### src/rtl/gcd_pkg.sv
// Shared state encoding and sizing helpers for the GCD engine and its datapath.
package gcd_pkg;

   localparam logic [1:0] ENC_IDLE = 2'd0;
   localparam logic [1:0] ENC_TEST = 2'd1;
   localparam logic [1:0] ENC_DONE = 2'd2;

   typedef enum logic [1:0] {
      IDLE = ENC_IDLE,
      TEST = ENC_TEST,
      DONE = ENC_DONE
   } state_t;

   // k counts common factors of two; it stays below WIDTH, so this width always holds it.
   function automatic int k_width(input int width);
      return $clog2(width) + 1;
   endfunction

endpackage

### src/rtl/gcd_if.sv
// Operand and result handshakes of the GCD engine, plus its status outputs.
interface gcd_if #(parameter int WIDTH = 16);

   logic             in_valid;
   logic             in_ready;
   logic [WIDTH-1:0] x_in;
   logic [WIDTH-1:0] y_in;
   logic             out_valid;
   logic             out_ready;
   logic [WIDTH-1:0] gcd_out;
   logic [WIDTH-1:0] iter_count;
   logic             zero_flag;
   logic             busy;

   modport master (
      output in_valid, x_in, y_in, out_ready,
      input  in_ready, out_valid, gcd_out, iter_count, zero_flag, busy
   );

   modport slave (
      input  in_valid, x_in, y_in, out_ready,
      output in_ready, out_valid, gcd_out, iter_count, zero_flag, busy
   );

endinterface

### src/rtl/gcd_datapath.sv
// Operand registers, comparators and subtract/shift update for one GCD reduction step.
module gcd_datapath
   import gcd_pkg::*;
#(
   parameter int WIDTH  = 16,
   parameter bit BINARY = 1'b0
) (
   input  logic             clk,
   input  logic             clr,
   input  logic             load,
   input  logic             step,
   input  logic [WIDTH-1:0] x_in,
   input  logic [WIDTH-1:0] y_in,
   output logic             finish,
   output logic             both_zero,
   output logic [WIDTH-1:0] result
);

   localparam int KW = k_width(WIDTH);

   logic [WIDTH-1:0] x;
   logic [WIDTH-1:0] y;
   logic [KW-1:0]    k;
   logic             eq;
   logic             lt;
   logic             x_zero;
   logic             y_zero;
   logic             x_even;
   logic             y_even;

   assign eq        = (x == y);
   assign lt        = (x < y);
   assign x_zero    = (x == '0);
   assign y_zero    = (y == '0);
   assign x_even    = ~x[0];
   assign y_even    = ~y[0];
   assign finish    = x_zero | y_zero | eq;
   assign both_zero = x_zero & y_zero;
   // With one operand zero the other is the odd part; with equal operands x|y == x.
   assign result    = (x | y) << k;

   // NOTE: non-blocking assignments so every register samples pre-edge values.
   always_ff @(posedge clk or posedge clr) begin
      if (clr) begin
         x <= '0;
         y <= '0;
         k <= '0;
      end else if (load) begin
         x <= x_in;
         y <= y_in;
         k <= '0;
      end else if (step) begin
         if (BINARY && x_even && y_even) begin
            x <= x >> 1;
            y <= y >> 1;
            k <= k + KW'(1);
         end else if (BINARY && x_even) begin
            x <= x >> 1;
         end else if (BINARY && y_even) begin
            y <= y >> 1;
         end else if (lt) begin
            y <= y - x;
         end else begin
            x <= x - y;
         end
      end
   end

endmodule

### src/rtl/gcd_engine.sv
// GCD engine top: control FSM, iteration counter, result registers and handshakes.
module gcd_engine
   import gcd_pkg::*;
#(
   parameter int WIDTH  = 16,
   parameter bit BINARY = 1'b0
) (
   input logic  clk,
   input logic  clr,
   gcd_if.slave bus
);

   state_t           state;
   state_t           state_next;
   logic             load;
   logic             step;
   logic             capture;
   logic             finish;
   logic             both_zero;
   logic [WIDTH-1:0] result;
   logic [WIDTH-1:0] gcd_q;
   logic [WIDTH-1:0] iter_q;
   logic             zero_q;

   gcd_datapath #(
      .WIDTH  (WIDTH),
      .BINARY (BINARY)
   ) u_datapath (
      .clk       (clk),
      .clr       (clr),
      .load      (load),
      .step      (step),
      .x_in      (bus.x_in),
      .y_in      (bus.y_in),
      .finish    (finish),
      .both_zero (both_zero),
      .result    (result)
   );

   always_ff @(posedge clk or posedge clr) begin
      if (clr) state <= IDLE;
      else     state <= state_next;
   end

   // NOTE: every output of this block gets a default first, so no path infers a latch.
   always_comb begin
      state_next = state;
      load       = 1'b0;
      step       = 1'b0;
      capture    = 1'b0;
      case (state)
         IDLE: begin
            if (bus.in_valid) begin
               load       = 1'b1;
               state_next = TEST;
            end
         end
         TEST: begin
            if (finish) begin
               capture    = 1'b1;
               state_next = DONE;
            end else begin
               step = 1'b1;
            end
         end
         DONE: begin
            if (bus.out_ready) state_next = IDLE;
         end
         default: state_next = IDLE;
      endcase
   end

   always_ff @(posedge clk or posedge clr) begin
      if (clr) begin
         gcd_q  <= '0;
         iter_q <= '0;
         zero_q <= 1'b0;
      end else if (load) begin
         iter_q <= '0;
      end else if (step) begin
         if (iter_q != '1) iter_q <= iter_q + WIDTH'(1);
      end else if (capture) begin
         gcd_q  <= result;
         zero_q <= both_zero;
      end
   end

   assign bus.in_ready   = (state == IDLE);
   assign bus.out_valid  = (state == DONE);
   assign bus.busy       = (state == TEST);
   assign bus.gcd_out    = gcd_q;
   assign bus.iter_count = iter_q;
   assign bus.zero_flag  = zero_q;

endmodule

### src/flat_wrapper.sv
// flat-port wrapper written by rule: the top's interface ports become plain ports
module gcd_engine_flat import gcd_pkg::*;
#(
   parameter int WIDTH  = 16,
   parameter bit BINARY = 1'b0
)
  (clk, clr, bus_in_valid, bus_x_in, bus_y_in, bus_out_ready, bus_in_ready, bus_out_valid, bus_gcd_out, bus_iter_count, bus_zero_flag, bus_busy);
  gcd_if #(.WIDTH(WIDTH)) bus_i ();
  input logic clk;
  input logic clr;
  input wire logic [$bits(bus_i.in_valid)-1:0] bus_in_valid;
  input wire logic [$bits(bus_i.x_in)-1:0] bus_x_in;
  input wire logic [$bits(bus_i.y_in)-1:0] bus_y_in;
  input wire logic [$bits(bus_i.out_ready)-1:0] bus_out_ready;
  output wire logic [$bits(bus_i.in_ready)-1:0] bus_in_ready;
  output wire logic [$bits(bus_i.out_valid)-1:0] bus_out_valid;
  output wire logic [$bits(bus_i.gcd_out)-1:0] bus_gcd_out;
  output wire logic [$bits(bus_i.iter_count)-1:0] bus_iter_count;
  output wire logic [$bits(bus_i.zero_flag)-1:0] bus_zero_flag;
  output wire logic [$bits(bus_i.busy)-1:0] bus_busy;
  assign bus_i.in_valid = bus_in_valid;
  assign bus_i.x_in = bus_x_in;
  assign bus_i.y_in = bus_y_in;
  assign bus_i.out_ready = bus_out_ready;
  assign bus_in_ready = bus_i.in_ready;
  assign bus_out_valid = bus_i.out_valid;
  assign bus_gcd_out = bus_i.gcd_out;
  assign bus_iter_count = bus_i.iter_count;
  assign bus_zero_flag = bus_i.zero_flag;
  assign bus_busy = bus_i.busy;
  gcd_engine #(.WIDTH(WIDTH), .BINARY(BINARY)) u_core (.clk(clk), .clr(clr), .bus(bus_i));
endmodule
### config.mk
export PLATFORM = ihp-sg13g2
export DESIGN_NAME = gcd_engine_flat
export DESIGN_NICKNAME = d
export VERILOG_FILES = /design/src/rtl/gcd_pkg.sv /design/src/rtl/gcd_if.sv /design/src/rtl/gcd_datapath.sv /design/src/rtl/gcd_engine.sv /design/src/flat_wrapper.sv
export SDC_FILE = /design/constraint.sdc
export NUM_CORES = 1
export LEC_CHECK = 0
export BUFFER_PORTS_ARGS = -buffer_cell sg13g2_buf_4
export CELL_PAD_IN_SITES_DETAIL_PLACEMENT = 0
export CELL_PAD_IN_SITES_GLOBAL_PLACEMENT = 1
export CORE_MARGIN = 20
export CORE_UTILIZATION = 28
export DETAILED_ROUTE_END_ITERATION = 10
export GPL_TIMING_DRIVEN = 0
export HOLD_SLACK_MARGIN = 0.05
export PLACE_DENSITY_LB_ADDON = 0.1
export SLEW_MARGIN = 10
export SYNTH_ARGS = -nofsm -noshare
export SYNTH_HDL_FRONTEND = slang
export SYNTH_HIERARCHICAL = 1
export SYNTH_SLANG_ARGS = --single-unit
### constraint.sdc
create_clock -name clk -period 2.1 [get_ports clk]
set_input_delay 0 -clock clk [delete_from_list [all_inputs] [get_ports clk]]
set_output_delay 0 -clock clk [all_outputs]
set_load 0.02 [all_outputs]
# Word level (Yosys, flattened, before mapping)
# Cells that the tools add are included.
[op_classes] add_sub_neg=3 order_cmp=1 n_eq_ne=8 muxes=19 bitwise=6 n_reduce_logical=11
[op_table] cell="$mux W16" n=9
[op_table] cell="$logic_not A16 Y1" n=2
[op_table] cell="$sub A16 B16 Y16" n=2
[op_table] cell="$add A16 B1 Y16 const B" n=1
[op_table] cell="$eq A16 B16 Y1" n=1
[op_table] cell="$lt A16 B16 Y1" n=1
[op_table] cell="$ne A16 B16 Y1 const B" n=1
[op_table] cell="$or A16 B16 Y16" n=1
[op_table] cell="$mux W1" n=6
[op_table] cell="$mux W2" n=3
[op_table] cell="$pmux W2 S3" n=1
[op_table] cell="$reduce_and A2 Y1" n=3
[op_table] cell="$reduce_and A3 Y1" n=2
[op_table] cell="$reduce_bool A2 Y1" n=3
[op_table] cell="$ne A2 B1 Y1 const B" n=2
[op_table] cell="$ne A2 B2 Y1 const B" n=2
[op_table] cell="$eq A2 B1 Y1 const B" n=1
[op_table] cell="$eq A2 B2 Y1 const B" n=1
[op_table] cell="$logic_not A2 Y1" n=1
[op_table] cell="$not A1 Y1" n=2
[op_table] cell="$or A1 B1 Y1" n=2
[op_table] cell="$and A1 B1 Y1" n=1
[word_totals] register_bits=67 input_bits=36

# Depth between registers and ports, before layout
# Gate-level depths: netlist (run 1).
[depth] depth_word=7 mapped_depth=16

# Cells and area by module
# The synthesis (run 1) kept the hierarchy.
[modules_own_cells] module="gcd_datapath" instances=1 cells_per_inst=478 area_each_um2=5992.7 seq_area_each_um2=1567.6
[modules_own_cells] module="gcd_engine" instances=1 cells_per_inst=148 area_each_um2=3015.5 seq_area_each_um2=1714.6

# Worst setup path before layout (run 1)
# No wires, ideal clock.
[synth_timing] path_kind="register -> register" start="reg u_core.u_datapath.x[11]" end="reg u_core.u_datapath.y[7]" setup_time_ps=128 arrival_time_ps=2047 required_time_ps=1972 path_slack_ps=-75 path_stages_with_launch=17 path_buffers=4 path_cell_list="dfrbpq_1 buf_1 xnor2_1 and4_1 nand3_1 nor4_1 nand4_1 nand3_1 nand2b_1 inv_2 buf_8 buf_1 inv_1 buf_1 nor3_1 xnor2_1 o21ai_1"
[synth_via] elab_chain_cells=7 elab_cells_between_ends=10
[synth_lines] element="start: declaration" line="gcd_datapath.sv:21" text="logic [WIDTH-1:0] x;"
[synth_lines] element="start signal: assignment" line="gcd_datapath.sv:49" text="x <= x_in;"
[synth_lines] element="start signal: assignment" line="gcd_datapath.sv:54" text="x <= x >> 1;"
[synth_lines] element="start signal: assignment" line="gcd_datapath.sv:58" text="x <= x >> 1;"
[synth_lines] element="$logic_not A16 Y1" line="gcd_datapath.sv:33" text="assign x_zero = (x == '0);"
[synth_lines] element="$or A1 B1 Y1" line="gcd_datapath.sv:37" text="assign finish = x_zero | y_zero | eq;"
[synth_lines] element="$or A1 B1 Y1 *" line="gcd_datapath.sv:37"
[synth_lines] element="net u_core.finish" line="gcd_engine.sv:18" text="logic finish;"
[synth_lines] element="$mux W1 *" line="gcd_engine.sv:59" text="if (finish) begin"
[synth_lines] element="$mux W1 *" line="gcd_engine.sv:51" text="case (state)"
[synth_lines] element="net u_core.step" line="gcd_engine.sv:16" text="logic step;"
[synth_lines] element="$reduce_bool A2 Y1 (no line) *"
[synth_lines] element="$reduce_and A2 Y1 (no line) *"
[synth_lines] element="end signal: assignment" line="gcd_datapath.sv:55" text="y <= y >> 1;"
[synth_lines] element="end signal: assignment" line="gcd_datapath.sv:60" text="y <= y >> 1;"
[synth_lines] element="end signal: assignment" line="gcd_datapath.sv:62" text="y <= y - x;"
[synth_lines] element="end: declaration" line="gcd_datapath.sv:22" text="logic [WIDTH-1:0] y;"
# Mark *: on every way through the listed nets, which the timed path passes. The rest lies on a longest branch.
# A chain may end at the register's enable or synchronous reset.

# Worst setup path in the final report (run 1)
[layout_timing] start="reg u_core.u_datapath.x[4]" end="reg u_core.u_datapath.y[10]"
[layout_via] elab_chain_cells=7 elab_cells_between_ends=14
[layout_lines] element="parallel branches: the longest is 7 deep, another holds $sub A16 B16 Y16"
# Parallel ways; which one is timed is not known. The select of a mux whose other input is x is not followed.

==> impl_metrics.toml, run 1 <==
[timing]
whs_ps = 121.4
drv_fanout = 1
rsz0062_at_grt = "true"
fmax_mhz = 476.2
final_max_slew_viol_count = 0
hold_viol_final = 0
finClkSkew_ps = 4.866
fin_crit_ps = 2100
finalSetupViolations = 0
worst_pin_slew_ps = 316.8
tns_ps = 0
slew_headroom_pct = 87.37
finalCritPeriodShare_pct = 99.99

[cells_and_area]
antenna_cells = 0
design_area_mm2 = 0.01287
nFillCells = 1981
syn2layout_area_growth_pct = 42.88
drive_gt1_share_pct = 21.37
final_core_util_pct = 41.35
final_nets = 886

[drt]
dr_total_vias = 5273
initialDrtViolationCount = 254
drc = 0
avgViaCountPerCell = 6.124
wl_um = 26720
wl_per_cell_um = 31.03
first_pass_iters = 4
ant_nets = 0

[critical_path]
critical_path.max_fanout = 8
rrSetupSlack_ps = 0.1
criticalPathCategory = "flop to flop"
arrival_ps = 2280
cp.required_ps = 2280
endpoint_kind = "flop"
critPathLaunchType = "flop"

[synth]
syn-num-nets = 662
yosysSeqAreaShare_pct = 36.44
syn_area_mm2 = 0.009008
avgSynthCellArea_um2 = 14.39
netlist_instances = 626
ys_ff_latch = 67
ys.flop_type = "dfrbpq_1"
yosys_warnings = 5
ys_types = 38

[placement]
io_buffers = 71
dp_hpwl_um = 20550
routabilityCongestion = 0.4902
dpl_cell_area_mm2 = 0.01036

[status]
outcome = "complete, but fails checks"
violations = "max-fanout violations"

[die]
pin_count = 72
fp.coreArea_mm2 = 0.03113
rows = 46
die_width_um = 219.4
start_util_pct = 28.94
dieArea_mm2 = 0.04812
die_y_um = 219.4
nWellTaps = 0

[global_routing]
grtUsageTotal_pct = 7.377
grt_max_degree = 17
antenna_found_initial = 0
grt_pass1_wl_um = 39350
grt_pass1_vias = 5429
overflow = 0

[worst_hold_path]
hold_path.class = "input pin to asynchronous set/reset pin"

[clocking]
clockBufferDepth = 2
cts-root-buf = "buf_8"
clkSinkCount = 67
cts_max_level = 4
clock_latency_ps = 300
cts_tree = "done"
clkSlewWorstSetupHoldPaths_ps = 30
cts_buffers = 17

[run]
maxCapViolCount = 0
worst max-delay path, cell delays in order, from the launching register on:
cell	delay, ps
dfrbpq_1	170
buf_1	110
buf_2	160
nand2b_1	140
o21ai_1	80
buf_1	140
nor4_1	180
o21ai_1	120
nand3_1	70
buf_4	110
a21o_1	180
a21oi_1	130
nor4_2	170
xnor2_1	130
mux2_1	110
layout by cell type, fill, tap and decap left out, drive strengths merged:
cell type / count
a22oi: 8
or2: 11
nor2: 39
xor2: 13
nand3b: 4
nand2b: 28
nor4: 23
a21oi: 25
nand3: 37
and2: 5
or4: 7
nor2b: 23
mux2: 24
xnor2: 41
or3: 4
buf: 239
a221oi: 9
o21ai: 56
dfrbpq: 67
nor3: 29
nand2: 55
inv: 40
and3: 5
dlygate4sd3: 34
and4: 4
nand4: 18
a21o: 13
sequential cells by signal, indices dropped and copies added (netlist names):
name                   flops
u_core/bus.iter_count     16
u_core/u_datapath/y       16
u_core/bus.gcd_out        16
u_core/bus.zero_flag       1
u_core/u_datapath/x       16
u_core/state               2
Yosys cell counts (5+ instances only):
master    number  area (um2)
nor2_1        38       275.8
and3_1         5       63.50
dfrbpq_1      67        3282
a221oi_1       9       130.6
a22oi_1        8       86.79
nand2b_1      27       244.9
xnor2_1       41       595.1
nor3_1        26       235.9
mux2_1        24       435.5
buf_2          6       54.43
nand4_1       18       196.0
a21o_1        13       165.1
xor2_1        13       188.7
buf_1         37       268.5
nor2b_1       22       199.6
nand2_1       54       391.9
or4_1          7       101.6
nor4_1        19       206.8
a21oi_1       25       226.8
nand3_1       37       335.7
inv_1         26       141.5
and2_1         5       45.36
or2_1         11       99.79
o21ai_1       56       508.0
kinds of logic (layout without fill, tap and decap cells):
family	count (synthesis)	after routing	synth area share [%]
compound gates	111	111	12.40
xor+xnor	54	54	8.701
buf+inv	78	313	7.170
flops	67	67	36.44
mux	24	24	4.834
simple gates	292	292	30.45
stage by stage:
stage | cells | setup WS, ps
2_1_floorplan | 626 | 47.82
3_3_place_gp | 697 | -868.4
3_5_place_dp | 741 | -1287
4_1_cts | 847 | -22.92
5_1_grt | 861 | -96.71
6_report | 861 | 0.1377
final timing paths:
check,from,to,cells past startpoint
max,u_core/u_datapath/x[4],u_core/u_datapath/y[10],14
min,clr,u_core/u_datapath/y[14],3
max reg2reg,u_core/u_datapath/x[4],u_core/u_datapath/y[10],14
min reg2reg,u_core/bus.iter_count[15],u_core/bus.iter_count[15],2
max in group asynchronous,clr,u_core/bus.iter_count[2],6
min in group clk,bus_y_in[8],u_core/u_datapath/y[8],4
layout make-up:
type                            instances  area, um2  area share [%]
Clock inverter                         13      70.76          0.5498
Timing Repair Buffer                  215       2792           21.69
Inverter                               27      183.3           1.424
Buffer                                 41      553.4           4.299
Clock buffer                           17      749.3           5.822
Sequential cell                        67       3295           25.60
Multi-Input combinational cell        481       5227           40.61
routing by layer:
| metal | up-vias | track usage (%) | wire length [um] |
|---|---|---|---|
| Metal4 | 2 | 0.3765 | 853 |
| Metal5 | - | 0 | 19 |
| Metal1 | 2702 | - | - |
| Metal3 | 120 | 12.23 | 12420 |
| Metal2 | 2449 | 17.50 | 13430 |
what timing repair did:
item | CTS | global route
hold buffers | 34 | 0
endpoints found under the setup margin | 65 | 48
setup buffers | 50 | 26
endpoints found under the hold margin | 34 | 0
resized for setup | 80 | 38
pin swaps | 26 | 38
Power of run 1 is left out: the tool's default activity adds up to more than one toggle a clock period on the data nets, which glitch-free logic cannot reach.
==> run 2: changes to the inputs <==
==> constraint.sdc (replaced) <==
create_clock -name clk -period 1.87 [get_ports clk]
set_input_delay 0 -clock clk [delete_from_list [all_inputs] [get_ports clk]]
set_output_delay 0 -clock clk [all_outputs]
set_load 0.02 [all_outputs]
==> run 2 against run 1 <==
Compared with the run above: the flow finishes with violations (max-fanout violations, negative setup slack); first-iteration DRC count decreased by 28%; worst hold slack better by 22 ps; final area is 0.72% higher; sequential cell count unchanged; die area unchanged; sequential share of layout area fell by 0.13 points; setup slack got worse by 180 ps; clock-buffer cell count unchanged; register-to-register slack worse by 180 ps; final cell count increased by 0.23%; non-clock buffer count rose by 2; critical endpoint is now u_core/u_datapath/y[12]; largest cell class unchanged; highest routed layer is now Metal4.
==> impl_metrics.toml, run 2 (synthesis results as in run 1) <==
[timing]
finClkSkew_ps = 7.414
rsz0062_at_grt = "true"
drv_fanout = 1
finalCritPeriodShare_pct = 109.5
fin_ws_ps = -177.2
final_max_slew_viol_count = 0
finalSetupViolations = 51
fin_crit_ps = 2047
slew_headroom_pct = 88.12
hold_viol_final = 0
fmax_mhz = 488.5
worst_pin_slew_ps = 297.8

[drt]
dr_total_vias = 5262
initialDrtViolationCount = 183
drc = 0
first_pass_iters = 4
ant_nets = 0
wl_per_cell_um = 30.91
avgViaCountPerCell = 6.097
wl_um = 26680

[critical_path]
criticalPathCategory = "flop to flop"
crit_start = "u_core/u_datapath/y[1]"
arrival_ps = 2220
r2r_start = "u_core/u_datapath/y[1]"
critical_path.max_fanout = 6
cp.required_ps = 2040
critPathLaunchType = "flop"
endpoint_kind = "flop"

[global_routing]
grt_pass1_wl_um = 39770
use_metal3_pct = 12.66
grt_use_metal4_pct = 0.07347
antenna_found_initial = 0
grtUsageTotal_pct = 7.421
grt_max_degree = 17
grt_pass1_vias = 5482
overflow = 0
grtUsagemetal2_pct = 17.46
grt_most_used_layer = "Metal2"

[die]
die_y_um = 219.4
start_util_pct = 28.94
nWellTaps = 0
rows = 46
dieArea_mm2 = 0.04812
pin_count = 72
fp.coreArea_mm2 = 0.03113
die_width_um = 219.4

[cells_and_area]
antenna_cells = 0
syn2layout_area_growth_pct = 43.91
drive_gt1_share_pct = 21.67
final_core_util_pct = 41.64
final_nets = 888
layout_commonest_cell = "buf_1"
final_cell_mix = "buf_1, buf_4, o21ai_1, dfrbpq_1, nand2_1"

[run]
maxCapViolCount = 0

[clocking]
clkSlewWorstSetupHoldPaths_ps = 30
clockBufferDepth = 2
cts_max_level = 4
cts_tree = "done"
clock_latency_ps = 300
clkSinkCount = 67
cts_buffers = 17
cts-root-buf = "buf_8"

[placement]
routabilityCongestion = 0.4987
io_buffers = 71
dp_hpwl_um = 20330

[worst_hold_path]
hold_path.class = "input pin to asynchronous set/reset pin"

[status]
outcome = "complete, but fails checks"
violations = "max-fanout violations, negative setup slack"
[run 2: per-stage QoR]
step                worst slack (ps)  cell area (um2)  TNS [ps]  hold slack [ps]  instances
floorplan                      8.980             9038         0            99.37        626
global placement              -653.4            10070    -22270            167.0        697
detailed placement             -1229            10390    -44870            168.6        741
CTS                           -226.1            12710     -7422            120.3        847
global route                  -313.8            12960    -11970            146.4        863
finish                        -177.2            12960     -4757            143.9        863
[run 2: layer usage]
metal | vias up | wire length [um]
Metal5 | - | 0
Metal3 | 124 | 12810
Metal1 | 2701 | -
Metal4 | 0 | 825
Metal2 | 2437 | 13040
[run 2: repair_timing]
action	CTS	global route
hold endpoints to repair	34	0
hold buffers	34	0
gates cloned	0	0
gates resized for setup	92	31
pin swaps	44	49
setup endpoints to repair	65	64
setup buffers	59	25
[run 2: path summary, 6_finish.rpt]
path,end,slack [ps],depth (start not counted)
setup / recovery,u_core/u_datapath/y[12],-180,15
hold / removal,u_core/bus.gcd_out[10],140,3
setup reg to reg,u_core/u_datapath/y[12],-180,15
hold reg to reg,u_core/bus.iter_count[15],310,2
max in group asynchronous,u_core/bus.iter_count[14],1030,6
min in group clk,u_core/u_datapath/x[7],250,4
[run 2: area by class of cell]
class                           instances  area [um2]
Buffer                                 35       522.5
Clock buffer                           17       749.3
Clock inverter                         13       70.76
Fill cell                            1977       18170
Inverter                               27       186.9
Multi-Input combinational cell        481        5211
Sequential cell                        67        3302
Timing Repair Buffer                  223        2921
[run 2: worst max-delay path, cell delays in order, from the launching register on]
cell      delay, ps
dfrbpq_1        190
buf_8            80
nand2b_2         50
a221oi_1        140
buf_2           120
o21ai_1          90
buf_2           100
a21o_1          130
a21o_1          130
a221oi_1        150
o21ai_1         120
buf_1            90
buf_1            70
or2_2           180
or4_1           230
nand3_1          50
Power of run 2 is left out for the same reason.
